[src/rtl/rv32im_fetch_seq_pkg.sv]
// Shared encodings and constants for the rv32im fetch sequencer.
// The FSM encoding is fixed so it can be mirrored in the legacy definitions header.
package rv32im_fetch_seq_pkg;

  typedef enum logic [2:0] {
    FseqBoot  = 3'd0,
    FseqReq   = 3'd1,
    FseqWait  = 3'd2,
    FseqHold  = 3'd3,
    FseqDrain = 3'd4
  } fseq_state_e;

  localparam int unsigned PcIncr         = 4;
  localparam logic [31:0] ResetPcDefault = 32'h0000_0000;

endpackage

[src/rtl/rv32im_fetch_seq.sv]
// Fetch PC sequencer: one outstanding instruction fetch, a single-entry buffer toward decode,
// and redirect handling that flushes the buffer and discards in-flight responses.
module rv32im_fetch_seq
  import rv32im_fetch_seq_pkg::*;
#(
  parameter int unsigned               API_ADDR_WIDTH = 32,
  parameter int unsigned               API_DATA_WIDTH = 32,
  parameter logic [API_ADDR_WIDTH-1:0] RESET_PC       = ResetPcDefault,
  parameter int unsigned               DROP_CNT_WIDTH = 8
) (
  input  logic                      clk_i,
  input  logic                      rst_n_i,
  input  logic                      redirect_valid_i,
  input  logic [API_ADDR_WIDTH-1:0] redirect_pc_i,
  input  logic                      stall_i,
  output logic                      imem_req_valid_o,
  output logic [API_ADDR_WIDTH-1:0] imem_req_addr_o,
  input  logic                      imem_req_ready_i,
  input  logic                      imem_rsp_valid_i,
  input  logic [API_DATA_WIDTH-1:0] imem_rsp_data_i,
  output logic                      if_valid_o,
  output logic [API_ADDR_WIDTH-1:0] if_pc_o,
  output logic [API_DATA_WIDTH-1:0] if_instr_o,
  input  logic                      if_ready_i,
  output logic                      flush_o,
  output logic                      misalign_o,
  output logic [DROP_CNT_WIDTH-1:0] drop_cnt_o
);

  fseq_state_e               state_q, state_d;
  logic [API_ADDR_WIDTH-1:0] pc_q, pc_d;
  logic [API_ADDR_WIDTH-1:0] req_pc_q, req_pc_d;
  logic [API_ADDR_WIDTH-1:0] if_pc_q, if_pc_d;
  logic [API_DATA_WIDTH-1:0] if_instr_q, if_instr_d;
  logic [DROP_CNT_WIDTH-1:0] drop_cnt_q, drop_cnt_d;
  logic                      drop_inc;
  logic [API_ADDR_WIDTH-1:0] redirect_pc_aligned;

  assign redirect_pc_aligned = {redirect_pc_i[API_ADDR_WIDTH-1:2], 2'b00};

  always_ff @(posedge clk_i or negedge rst_n_i) begin
    if (!rst_n_i) begin
      state_q    <= FseqBoot;
      pc_q       <= RESET_PC;
      req_pc_q   <= '0;
      if_pc_q    <= '0;
      if_instr_q <= '0;
      drop_cnt_q <= '0;
    end else begin
      state_q    <= state_d;
      pc_q       <= pc_d;
      req_pc_q   <= req_pc_d;
      if_pc_q    <= if_pc_d;
      if_instr_q <= if_instr_d;
      drop_cnt_q <= drop_cnt_d;
    end
  end

  always_comb begin
    state_d          = state_q;
    pc_d             = pc_q;
    req_pc_d         = req_pc_q;
    if_pc_d          = if_pc_q;
    if_instr_d       = if_instr_q;
    drop_inc         = 1'b0;
    imem_req_valid_o = 1'b0;
    if_valid_o       = 1'b0;

    if (redirect_valid_i) begin
      pc_d = redirect_pc_aligned;
    end

    case (state_q)
      FseqBoot: state_d = FseqReq;
      FseqReq: begin
        imem_req_valid_o = 1'b1;
        if (imem_req_ready_i) begin
          req_pc_d = pc_q;
          // An accepted request still owes a response, so a redirect must drain it.
          state_d  = redirect_valid_i ? FseqDrain : FseqWait;
        end
      end
      FseqWait: begin
        if (imem_rsp_valid_i) begin
          if (redirect_valid_i) begin
            drop_inc = 1'b1;
            state_d  = FseqReq;
          end else begin
            if_instr_d = imem_rsp_data_i;
            if_pc_d    = req_pc_q;
            pc_d       = req_pc_q + API_ADDR_WIDTH'(PcIncr);
            state_d    = FseqHold;
          end
        end else if (redirect_valid_i) begin
          state_d = FseqDrain;
        end
      end
      FseqHold: begin
        if_valid_o = !redirect_valid_i;
        if (redirect_valid_i || (if_ready_i && !stall_i)) begin
          state_d = FseqReq;
        end
      end
      FseqDrain: begin
        if (imem_rsp_valid_i) begin
          drop_inc = 1'b1;
          state_d  = FseqReq;
        end
      end
      default: state_d = FseqBoot;
    endcase
  end

  always_comb begin
    drop_cnt_d = drop_cnt_q;
    if (drop_inc && (drop_cnt_q != '1)) begin
      drop_cnt_d = drop_cnt_q + DROP_CNT_WIDTH'(1);
    end
  end

  assign imem_req_addr_o = pc_q;
  assign if_pc_o         = if_pc_q;
  assign if_instr_o      = if_instr_q;
  assign flush_o         = redirect_valid_i;
  assign misalign_o      = redirect_valid_i && (redirect_pc_i[1:0] != 2'b00);
  assign drop_cnt_o      = drop_cnt_q;

endmodule

[config.mk]
export PLATFORM = asap7
export DESIGN_NAME = rv32im_fetch_seq
export DESIGN_NICKNAME = d
export VERILOG_FILES = /design/src/rtl/rv32im_fetch_seq_pkg.sv /design/src/rtl/rv32im_fetch_seq.sv
export SDC_FILE = /design/constraint.sdc
export NUM_CORES = 1
export LEC_CHECK = 0
export BUFFER_PORTS_ARGS = -buffer_cell BUFx2_ASAP7_75t_R
export CAP_MARGIN = 25
export CORE_UTILIZATION = 38
export CORNER = BC
export DETAILED_ROUTE_END_ITERATION = 7
export MAX_ROUTING_LAYER = M5
export PLACE_DENSITY = 0.65
export SETUP_SLACK_MARGIN = 30.0
export SYNTH_ARGS = -nofsm -noshare
export SYNTH_HDL_FRONTEND = slang
export SYNTH_SLANG_ARGS = --single-unit
export TNS_END_PERCENT = 10
[constraint.sdc]
# times in ps, capacitances in fF
create_clock -name clk_i -period 230 [get_ports clk_i]
set_clock_uncertainty 5 [all_clocks]
set_input_delay 46 -clock clk_i [delete_from_list [all_inputs] [get_ports clk_i]]
set_output_delay 46 -clock clk_i [all_outputs]
set_load 3 [all_outputs]
* Word-level counts from Yosys, hierarchy flattened *
Index checks and enable logic that the tools add are counted.

cells by class
  add/subtract/negate cells = 2
  bitwise logic cells = 1
  equal/unequal tests = 9
  muxes and demuxes = 18
  reductions and logical operators = 11

operators with widths
  cell                                                              number
  32-bit two-way mux                                                4
  32-bit by 3-bit adder with 32-bit output (second input constant)  1
  3-bit two-way mux                                                 6
  3-bit case mux with 5 select lines                                1
  8-bit by 1-bit adder with 8-bit output (second input constant)    1
  8-bit inequality test (second input constant)                     1
  3-bit by 2-bit == test with 1-bit output (second input constant)  2
  2-bit inequality test (second input constant)                     3
  1-bit two-way mux                                                 5
  4-bit AND reduction                                               1
  3-bit by 1-bit == test with 1-bit output (second input constant)  1
  3-bit == test (second input constant)                             1
  1-bit logical AND                                                 3
  3-bit zero test                                                   1
  3-bit inequality test (second input constant)                     1
  3-bit AND reduction                                               1
  1-bit zero test                                                   2
  2-bit two-way mux                                                 1
  1-bit case mux with 2 select lines                                1
  2-bit AND reduction                                               1
  2-bit nonzero test                                                1
  1-bit logical OR                                                  1
  1-bit inverter                                                    1

word-level totals
  output and inout port bits = 108
  register bits = 139
  bits of input ports = 71
  logic and storage cells = 47

* Logic depth before layout (Yosys ltp) *
Gate-level depths: netlist of run 1.

  depth in word-level cells = 5
  mapped depth = 8
  gate-level depth less buffers = 5

* Worst setup path after synthesis of run 1 *
OpenSTA, ideal clock, no wires.

  kind = reg-to-reg
  from = register req_pc_q[4]
  to = register pc_q[20], in the netlist imem_req_addr_o[20]
  arrival time = 230.6 ps
  cell stages (with the launch flop) = 7
  setup time = 14.9 ps
  path buffers = 1
  required time = 210.1 ps
  setup slack = -20.4 ps
  clock period less this slack = 250.4 ps
  cell sequence = DFFASRHQNx1 -> OR5x1 -> OR4x1 -> BUFx6f -> OR4x1 -> XOR2x2 -> OA222x2

between the ends
  longest elaborated chain between the ends = 4

RTL lines
  item                                      line                    source
  from (decl)                               rv32im_fetch_seq.sv:32  logic [API_ADDR_WIDTH-1:0] req_pc_q, req_pc_d;
  from (signal assigned)                    rv32im_fetch_seq.sv:52  req_pc_q <= req_pc_d;
  32-bit by 3-bit adder with 32-bit output  rv32im_fetch_seq.sv:91  pc_d = req_pc_q + API_ADDR_WIDTH'(PcIncr);
  32-bit two-way mux                        rv32im_fetch_seq.sv:85  if (redirect_valid_i) begin
  32-bit two-way mux                        rv32im_fetch_seq.sv:84  if (imem_rsp_valid_i) begin
  32-bit two-way mux                        rv32im_fetch_seq.sv:73  case (state_q)
  named net pc_d[20]                        rv32im_fetch_seq.sv:31  logic [API_ADDR_WIDTH-1:0] pc_q, pc_d;
  to (signal assigned)                      rv32im_fetch_seq.sv:51  pc_q <= pc_d;
  to (decl)                                 rv32im_fetch_seq.sv:31

The timed path passes the listed nets, and every way through them passes these cells.
A chain may end at the register's enable or synchronous reset.

* Worst setup path after layout of run 1 *
  from = register req_pc_q[5]
  to = register pc_q[21], in the netlist imem_req_addr_o[21]

The elaborated chain is that of the path after synthesis.

==> impl_metrics.tcl, run 1 <==
set metrics [dict create \
    synthCells 658 \
    insertedDiodeCount 0 \
    path_buf_inv 1 \
    async_reset_ff_share_pct 100 \
    die_area_um2 328 \
    slowest_stage "DFFASRHQNx1" \
    cts_buffers 17 \
    finalCoreUtilization_pct 53.6 \
    synth.cell_area_um2 98.6 \
    finalSetupViolations 2 \
    nets 1144 \
    synthTopCellsByArea "DFFASRHQNx1 (53%), OA21x2 (6.9%), NAND2x1 (6.1%), INVx1 (5.0%), AND3x1 (4.3%)" \
    grt_overflow 0 \
    worstPathRequired_ps 271 \
    syn2layout_area_growth_pct 38.9 \
    synth_common_cells "DFFASRHQNx1 (139), INVx1 (113), NAND2x1 (69)" \
    totalWireLength_mm 2.38 \
    p_leak_nw 71.8 \
    vias 7714 \
    ys_seq_area_share_pct 53.5 \
    powerDensity_nw_per_um2 35800 \
    grt_use_total_pct 11.5 \
    cp-start-kind "register" \
    drt_iter0_markers 193 \
    irDropWorstVdd_mv 10.6 \
    criticalPathCategory "register to register" \
    wire_per_inst_um 1.98 \
    finalSetupTns_ps -1.39 \
    violations "setup timing" \
    synthDistinctLibCells 28 \
    worstSetupPathDepth 6 \
    dp_hpwl_mm 1.68 \
    crit_fanout 11 \
    synth.most_common_cell "DFFASRHQNx1" \
    min_path_type "input pin to register" \
    synth_top_area_share_pct 53.5 \
    critPathTopFamily "simple AND/OR/NAND/NOR gates" \
    ctsHtreeMaxLevel 4 \
    clk_pin_slew_worst_paths_ps 12 \
    viasPerCell 6.42 \
    rsz0062_at_grt "true" \
    drtPass1Iterations 4 \
    hold_viol_final 0 \
    gp_congestion 0.586 \
    min_path_cells 3 \
    antenna_left 0 \
    port_buffers 178 \
    layout-drive-gt1-share_pct 45.8 \
    finalCritPeriodShare_pct 100 \
    drv_cap 0 \
    ys_warn_count 1 \
    synth_top_area_cell "DFFASRHQNx1" \
    cts_tree "done" \
    rows 59 \
    maxSlewViolCount 0 \
    die_h_um 18.1 \
    grt_max_degree 37 \
    cp-end-kind "register" \
    cts-root-buf "BUFx4" \
    setup_ws_ps -0.978 \
    core_area_um2 255 \
    cts_sinks 139 \
    worst_path_largest_cell_delay_ps 42 \
    io_pins 179 \
    clk_latency_ps 62 \
    path_cells "OR5x1 -> OR4x1 -> BUFx6f -> OR4x1 -> XOR2x2 -> AO222x2" \
    drc_errors 0 \
    die_width_um 18.1 \
    clk_path_buf_depth 2 \
    max_freq_ghz 4.33 \
    worst_slew_pin_slew_ps 109 \
    ys_seq_elements 139 \
    start_util_pct 38.6 \
    r2r_cells 6 \
    synth.avg_cell_area_um2 0.150 \
    status "finished, violations left" \
    synth_flop_cell "DFFASRHQNx1" \
    cpMostUsedCell "OR4x1" \
    grt_pass1_vias 7293 \
    cp.arrival_ps 272 \
    fill_cells 1367 \
    slew-limit-headroom_pct 66.1 \
    grt_first_pass_wirelength_mm 3.67 \
    fin_crit_ps 231 \
]
[layout by cell type (no fill, tap or decap), types with 3 or more instances in the layout]
master / netlist / layout
AOI21x1: 5 / 5
AO222x2: 16 / 16
BUFx10: 0 / 18
DFFASRHQNx1: 139 / 139
AND2x2: 7 / 5
INVx2: 0 / 4
OR4x1: 14 / 14
AO32x1: 5 / 5
NAND2x1: 69 / 43
OAI21x1: 9 / 9
NAND2x2: 0 / 26
INVx1: 113 / 109
INVx3: 0 / 3
XOR2x2: 17 / 17
BUFx12f: 0 / 5
OR5x1: 3 / 3
OR2x2: 7 / 6
OA21x2: 67 / 67
OR3x1: 20 / 19
AO221x1: 6 / 6
AND3x4: 0 / 3
INVx5: 0 / 3
BUFx6f: 2 / 14
AND3x1: 48 / 44
AO21x1: 43 / 43
TIEHIx1: 1 / 139
NOR2x1: 6 / 6
BUFx3: 0 / 55
XNOR2x2: 6 / 6
BUFx2: 45 / 230
BUFx12: 0 / 3
[per-stage QoR]
step	instances	hold WS (ps)	total power, mW	cell area [µm²]	worst slack, ps
final	1202	2.97	4.90	137	-0.978
after global routing	1202	0.522	5.05	137	-8.33
after CTS	1193	0.397	4.83	134	-0.617
after detailed placement	1094	33.6	3.83	122	1.32
after global placement	1094	33.6	3.82	122	2.60
after floorplan	796	24.1	3.23	105	-18.7
[final cells by class]
type	instances	area (µm²)	share of cell area (%)
well taps	118	3.44	2.51
flip-flops and latches	139	52.7	38.5
multi-input cells	358	39.4	28.8
repair buffers	305	25.3	18.5
clock inverters	8	0.700	0.511
clock buffers	22	4.32	3.15
tie cells	139	6.08	4.44
inverters	113	5.00	3.65
[repair_timing]
action / CTS / global route
pin swaps: 42 / 66
endpoints found under the hold margin: 84 / 1
setup buffers: 10 / 7
setup endpoints to repair: 129 / 106
gates resized for setup: 27 / 48
gates cloned: 2 / 1
hold buffers: 57 / 1
[power breakdown]
part           switching, mW  internal (mW)  total (mW)
clock network          0.380          0.543       0.923
logic                   1.20           1.14        2.34
registers              0.196           1.44        1.63
[worst paths after layout]
| kind | startpoint | end | slack [ps] |
|---|---|---|---|
| worst max register to register | req_pc_q[5] | imem_req_addr_o[21] | -1 |
| min in group asynchronous | rst_n_i | if_instr_o[0] | 3 |
| max in group asynchronous | rst_n_i | imem_req_addr_o[0] | 147 |
| worst max-delay path | req_pc_q[5] | imem_req_addr_o[21] | -1 |
| worst min register to register | imem_req_addr_o[0] | imem_req_addr_o[0] | 34 |
| worst min-delay path | redirect_pc_i[4] | imem_req_addr_o[4] | 3 |
[metal layers]
layer,vias to the layer above,track usage (%),wire length (µm)
M4,131,2.30,186
M3,434,17.5,1170
M7,-,-,0
M2,4286,20.6,917
M6,0,-,0
M5,0,2.74,111
M1,2863,-,-
[sequential cells by signal (all words and copies together) (netlist names)]
register         cells
drop_cnt_o           8
imem_req_addr_o     32
state_q              3
if_pc_o             32
req_pc_q            32
if_instr_o          32
[worst register-to-register path: stages (launching register included)]
cell,delay (ps)
DFFASRHQNx1,42
OR5x1,38
OR4x1,29
BUFx6f,17
OR4x1,40
XOR2x2,27
AO222x2,17
[cell families after synthesis]
kind of cell	synth area share, %
xor+xnor	3.74
simple gates	15.7
buf+inv	8.64
compound gates	18.4
flops	53.5
other cells	0.0444
Note: power is estimated with default switching activity, not from simulation.
==> run 2: changes to the inputs <==
--- a/config.mk
+++ b/config.mk
@@ -5,7 +5,7 @@
 export SDC_FILE = /design/constraint.sdc
 export NUM_CORES = 1
 export LEC_CHECK = 0
-export BUFFER_PORTS_ARGS = -buffer_cell BUFx2_ASAP7_75t_R
+export BUFFER_PORTS_ARGS = -buffer_cell BUFx4_ASAP7_75t_R
 export CAP_MARGIN = 25
 export CORE_UTILIZATION = 38
 export CORNER = BC
==> impl_metrics.tcl, run 2 (synthesized netlist as in run 1, its figures left out) <==
set metrics [dict create \
    slew-limit-headroom_pct 73.5 \
    fin_crit_ps 229 \
    worstPathRequired_ps 272 \
    worst_slew_pin_slew_ps 84.8 \
    port_buffers 178 \
    gp_congestion 0.592 \
    rows 59 \
    min_path_type "input pin to asynchronous set/reset pin" \
    crit_fanout 6 \
    ctsHtreeMaxLevel 4 \
    grt_overflow 0 \
    max_freq_ghz 4.36 \
    vias 7446 \
    cts_sinks 139 \
    antenna_left 0 \
    grt_use_total_pct 11.2 \
    drc_errors 0 \
    insertedDiodeCount 0 \
    nets 1092 \
    die_area_um2 328 \
    clk_latency_ps 62 \
    grt_pass1_vias 6906 \
    cp.arrival_ps 271 \
    start_util_pct 38.6 \
    rsz0062_at_grt "true" \
    grt_max_degree 41 \
    status "complete, no violations" \
    io_pins 179 \
    irDropWorstVdd_mv 10.8 \
    fill_cells 1345 \
    finalSetupViolations 0 \
    wire_per_inst_um 2.02 \
    finalCritPeriodShare_pct 99.6 \
    hold_viol_final 0 \
    grt_first_pass_wirelength_mm 3.55 \
    core_area_um2 255 \
    layout-drive-gt1-share_pct 42.0 \
    cp-end-kind "register" \
    clk_path_buf_depth 2 \
    cts_tree "done" \
    multi_input_area_um2 38.6 \
    powerDensity_nw_per_um2 36700 \
    criticalPathCategory "register to register" \
    clk_pin_slew_worst_paths_ps 13 \
    cts_buffers 17 \
    die_width_um 18.1 \
    p_leak_nw 72.5 \
    cts-root-buf "BUFx4" \
    cp-start-kind "register" \
    p_total_mw 5.01 \
    register_area_um2 52.7 \
    syn2layout_area_growth_pct 38.7 \
    final_common_cell "BUFx4" \
    dp_hpwl_mm 1.68 \
    drtPass1Iterations 4 \
    drt_iter0_markers 211 \
    die_h_um 18.1 \
    maxSlewViolCount 0 \
    finalSetupTns_ps 0 \
    drv_cap 0 \
    layout_common_cells "BUFx4 (171), DFFASRHQNx1 (139), TIEHIx1 (139)" \
    totalWireLength_mm 2.32 \
    viasPerCell 6.47 \
]
run 2: changes by cell type in the layout (fill, tap and decap cells not counted), moves of 7 or more:
cell     delta
NAND2x2    -14
BUFx4f      +7
BUFx4     +170
BUFx2     -219
NAND2x1    +14
run 2: area by class of cell:
cell class / count / share of cell area [%]
Sequential cell: 139 / 38.5
Multi-Input combinational cell: 358 / 28.2
Timing Repair Buffer: 253 / 18.8
Tie cell: 139 / 4.45
Inverter: 113 / 3.70
Clock buffer: 19 / 2.81
Tap cell: 118 / 2.52
Clock inverter: 12 / 0.928
run 2: power by group:
group | internal [mW] | switching (mW)
registers | 1.44 | 0.196
logic | 1.31 | 1.17
clock network | 0.500 | 0.397
total | 3.25 | 1.77
run 2: per-layer routing:
layer / GRT usage [%] / up-vias / wire [µm]
M6: - / 0 / 0
M3: 16.5 / 429 / 1100
M4: 2.17 / 142 / 173
M1: - / 2760 / -
M7: - / - / 0
M2: 19.8 / 4115 / 898
M5: 3.77 / 0 / 151
run 2: worst paths after layout:
kind | startpoint | to | slack (ps) | cells after the start
setup / recovery | req_pc_q[2] | imem_req_addr_o[21] | 0.9 | 6
hold / removal | rst_n_i | if_pc_o[23] | 2 | 2
setup reg to reg | req_pc_q[2] | imem_req_addr_o[21] | 0.9 | 6
hold reg to reg | imem_req_addr_o[0] | imem_req_addr_o[0] | 34 | 1
max in group asynchronous | rst_n_i | if_instr_o[24] | 146 | 3
min in group clk_i | redirect_pc_i[15] | imem_req_addr_o[15] | 4 | 2
run 2: worst max-delay path: stages (launching register included):
cell and delay, ps:
DFFASRHQNx1 42, OR5x1 38, OR4x1 33, BUFx6f 18, OR4x1 34, XOR2x2 27, AO222x2 17
run 2: through the flow:
stage	cell area (µm²)	hold WS, ps	util [%]	setup WS (ps)	instances
2_1_floorplan	105	24.1	-	-18.7	796
3_3_place_gp	128	33.7	50.0	5.23	1095
3_5_place_dp	128	33.9	50.0	4.04	1095
4_1_cts	134	0.101	52.5	-1.47	1133
5_1_grt	137	0.00112	53.5	-5.80	1151
6_report	137	1.68	53.5	0.903	1151
run 2: timing repair:
item / in CTS / in global routing
setup buffers: 3 / 9
pin swaps: 41 / 28
gates cloned: 1 / 1
resized for setup: 23 / 27
endpoints found under the hold margin: 38 / 8
hold buffers: 3 / 8
setup endpoints to repair: 127 / 108
==> run 3: changes to the inputs <==
--- a/config.mk
+++ b/config.mk
@@ -12,7 +12,6 @@
 export DETAILED_ROUTE_END_ITERATION = 7
 export MAX_ROUTING_LAYER = M5
 export PLACE_DENSITY = 0.65
-export SETUP_SLACK_MARGIN = 30.0
 export SYNTH_ARGS = -nofsm -noshare
 export SYNTH_HDL_FRONTEND = slang
 export SYNTH_SLANG_ARGS = --single-unit
==> impl_metrics.tcl, run 3 (synthesized netlist as in run 1, its figures left out) <==
set metrics [dict create \
    grt_max_degree 49 \
    cts_buffers 17 \
    port_buffers 178 \
    fill_cells 1416 \
    worst_slew_pin_slew_ps 134 \
    vias 7443 \
    finalCritPeriodShare_pct 99.6 \
    rsz0062_at_grt "true" \
    setup_ws_ps 0.809 \
    powerDensity_nw_per_um2 36700 \
    drv_cap 0 \
    cts_sinks 139 \
    grt_overflow 0 \
    grt_first_pass_wirelength_mm 3.53 \
    clk_pin_slew_worst_paths_ps 13 \
    rows 59 \
    maxSlewViolCount 0 \
    slowest_stage "DFFASRHQNx1" \
    finalSetupViolations 0 \
    die_h_um 18.1 \
    drtPass1Iterations 5 \
    worstPathRequired_ps 271 \
    die_width_um 18.1 \
    die_area_um2 328 \
    p_leak_nw 70.2 \
    final_common_cell "BUFx4" \
    worst_path_largest_cell_delay_ps 42 \
    clk_path_buf_depth 2 \
    path_buf_inv 1 \
    core_area_um2 255 \
    cp-start-kind "register" \
    layout-drive-gt1-share_pct 40.4 \
    gp_congestion 0.581 \
    status "complete, no violations" \
    wire_per_inst_um 1.98 \
    cp-end-kind "register" \
    grt_use_total_pct 11.0 \
    criticalPathCategory "register to register" \
    dpl_cell_area_um2 128 \
    syn2layout_area_growth_pct 37.1 \
    min_path_type "input pin to register" \
    cts-root-buf "BUFx4" \
    path_cells "OR5x1 -> OR4x1 -> BUFx3 -> OR3x1 -> XOR2x2 -> OA222x2" \
    nets 1092 \
    drt_iter0_markers 154 \
    cts_tree "done" \
    irDropWorstVdd_mv 10.4 \
    viasPerCell 6.46 \
    drc_errors 0 \
    antenna_left 0 \
    cp.arrival_ps 270 \
    ctsHtreeMaxLevel 4 \
    dp_hpwl_mm 1.68 \
    slew-limit-headroom_pct 58.0 \
    max_freq_ghz 4.36 \
    io_pins 179 \
    fin_crit_ps 229 \
    final_area_um2 135 \
    layout_common_cells "BUFx4 (178), DFFASRHQNx1 (139), TIEHIx1 (139)" \
    hold_viol_final 0 \
    start_util_pct 38.6 \
    totalWireLength_mm 2.28 \
    grt_pass1_vias 6862 \
    insertedDiodeCount 0 \
    place_ws_ps 1.83 \
    clk_latency_ps 62 \
    crit_fanout 4 \
    critPathTopFamily "simple AND/OR/NAND/NOR gates" \
]
[run 3: area by class of cell]
| class | count | area (µm²) | area share (%) |
|---|---|---|---|
| multi-input cells | 358 | 37.5 | 27.7 |
| tie cells | 139 | 6.08 | 4.50 |
| repair buffers | 253 | 25.2 | 18.7 |
| inverters | 113 | 4.97 | 3.68 |
| well taps | 118 | 3.44 | 2.55 |
| clock inverters | 11 | 1.22 | 0.906 |
| clock buffers | 21 | 4.02 | 2.98 |
| flip-flops and latches | 139 | 52.7 | 39.0 |
[run 3: per-layer routing]
layer | up-vias | global-route usage (%) | wire [µm]
M6 | 0 | - | 0
M3 | 458 | 15.8 | 1050
M7 | - | - | 0
M4 | 139 | 2.57 | 191
M2 | 4085 | 20.1 | 906
M5 | 0 | 3.37 | 139
M1 | 2761 | - | -
[run 3: report_power, final]
group          switching (mW)  internal [mW]
registers               0.198           1.44
clock network           0.402          0.514
logic                    1.14           1.28
[run 3: timing repair]
action	4_1_cts	5_1_grt
pin swaps	4	12
gates resized for setup	6	1
hold buffers	2	13
setup buffers	6	1
hold endpoints to repair	35	13
endpoints found under the setup margin	4	27
cloned	0	0
[run 3: worst paths after layout]
path                                    start  slack, ps             endpoint  cells after the start
max                               req_pc_q[2]        0.8  imem_req_addr_o[16]                      6
min                          redirect_pc_i[6]          3   imem_req_addr_o[6]                      2
max reg2reg                       req_pc_q[2]        0.8  imem_req_addr_o[16]                      6
min reg2reg                imem_req_addr_o[1]         34   imem_req_addr_o[1]                      1
max in group asynchronous             rst_n_i        118   imem_req_addr_o[3]                      4
min in group asynchronous             rst_n_i          4          if_pc_o[23]                      3
[run 3: stage by stage]
stage	total power, mW	utilization [%]	TNS (ps)	hold WS, ps	cells
2_1_floorplan	3.22	-	-93.5	24.1	796
3_3_place_gp	4.01	50.1	0	33.9	1098
3_5_place_dp	4.02	50.1	0	33.8	1098
4_1_cts	4.98	52.5	-2.06	0.0298	1138
5_1_grt	5.12	52.9	-22.5	0.343	1152
6_report	4.96	52.9	0	3.37	1152
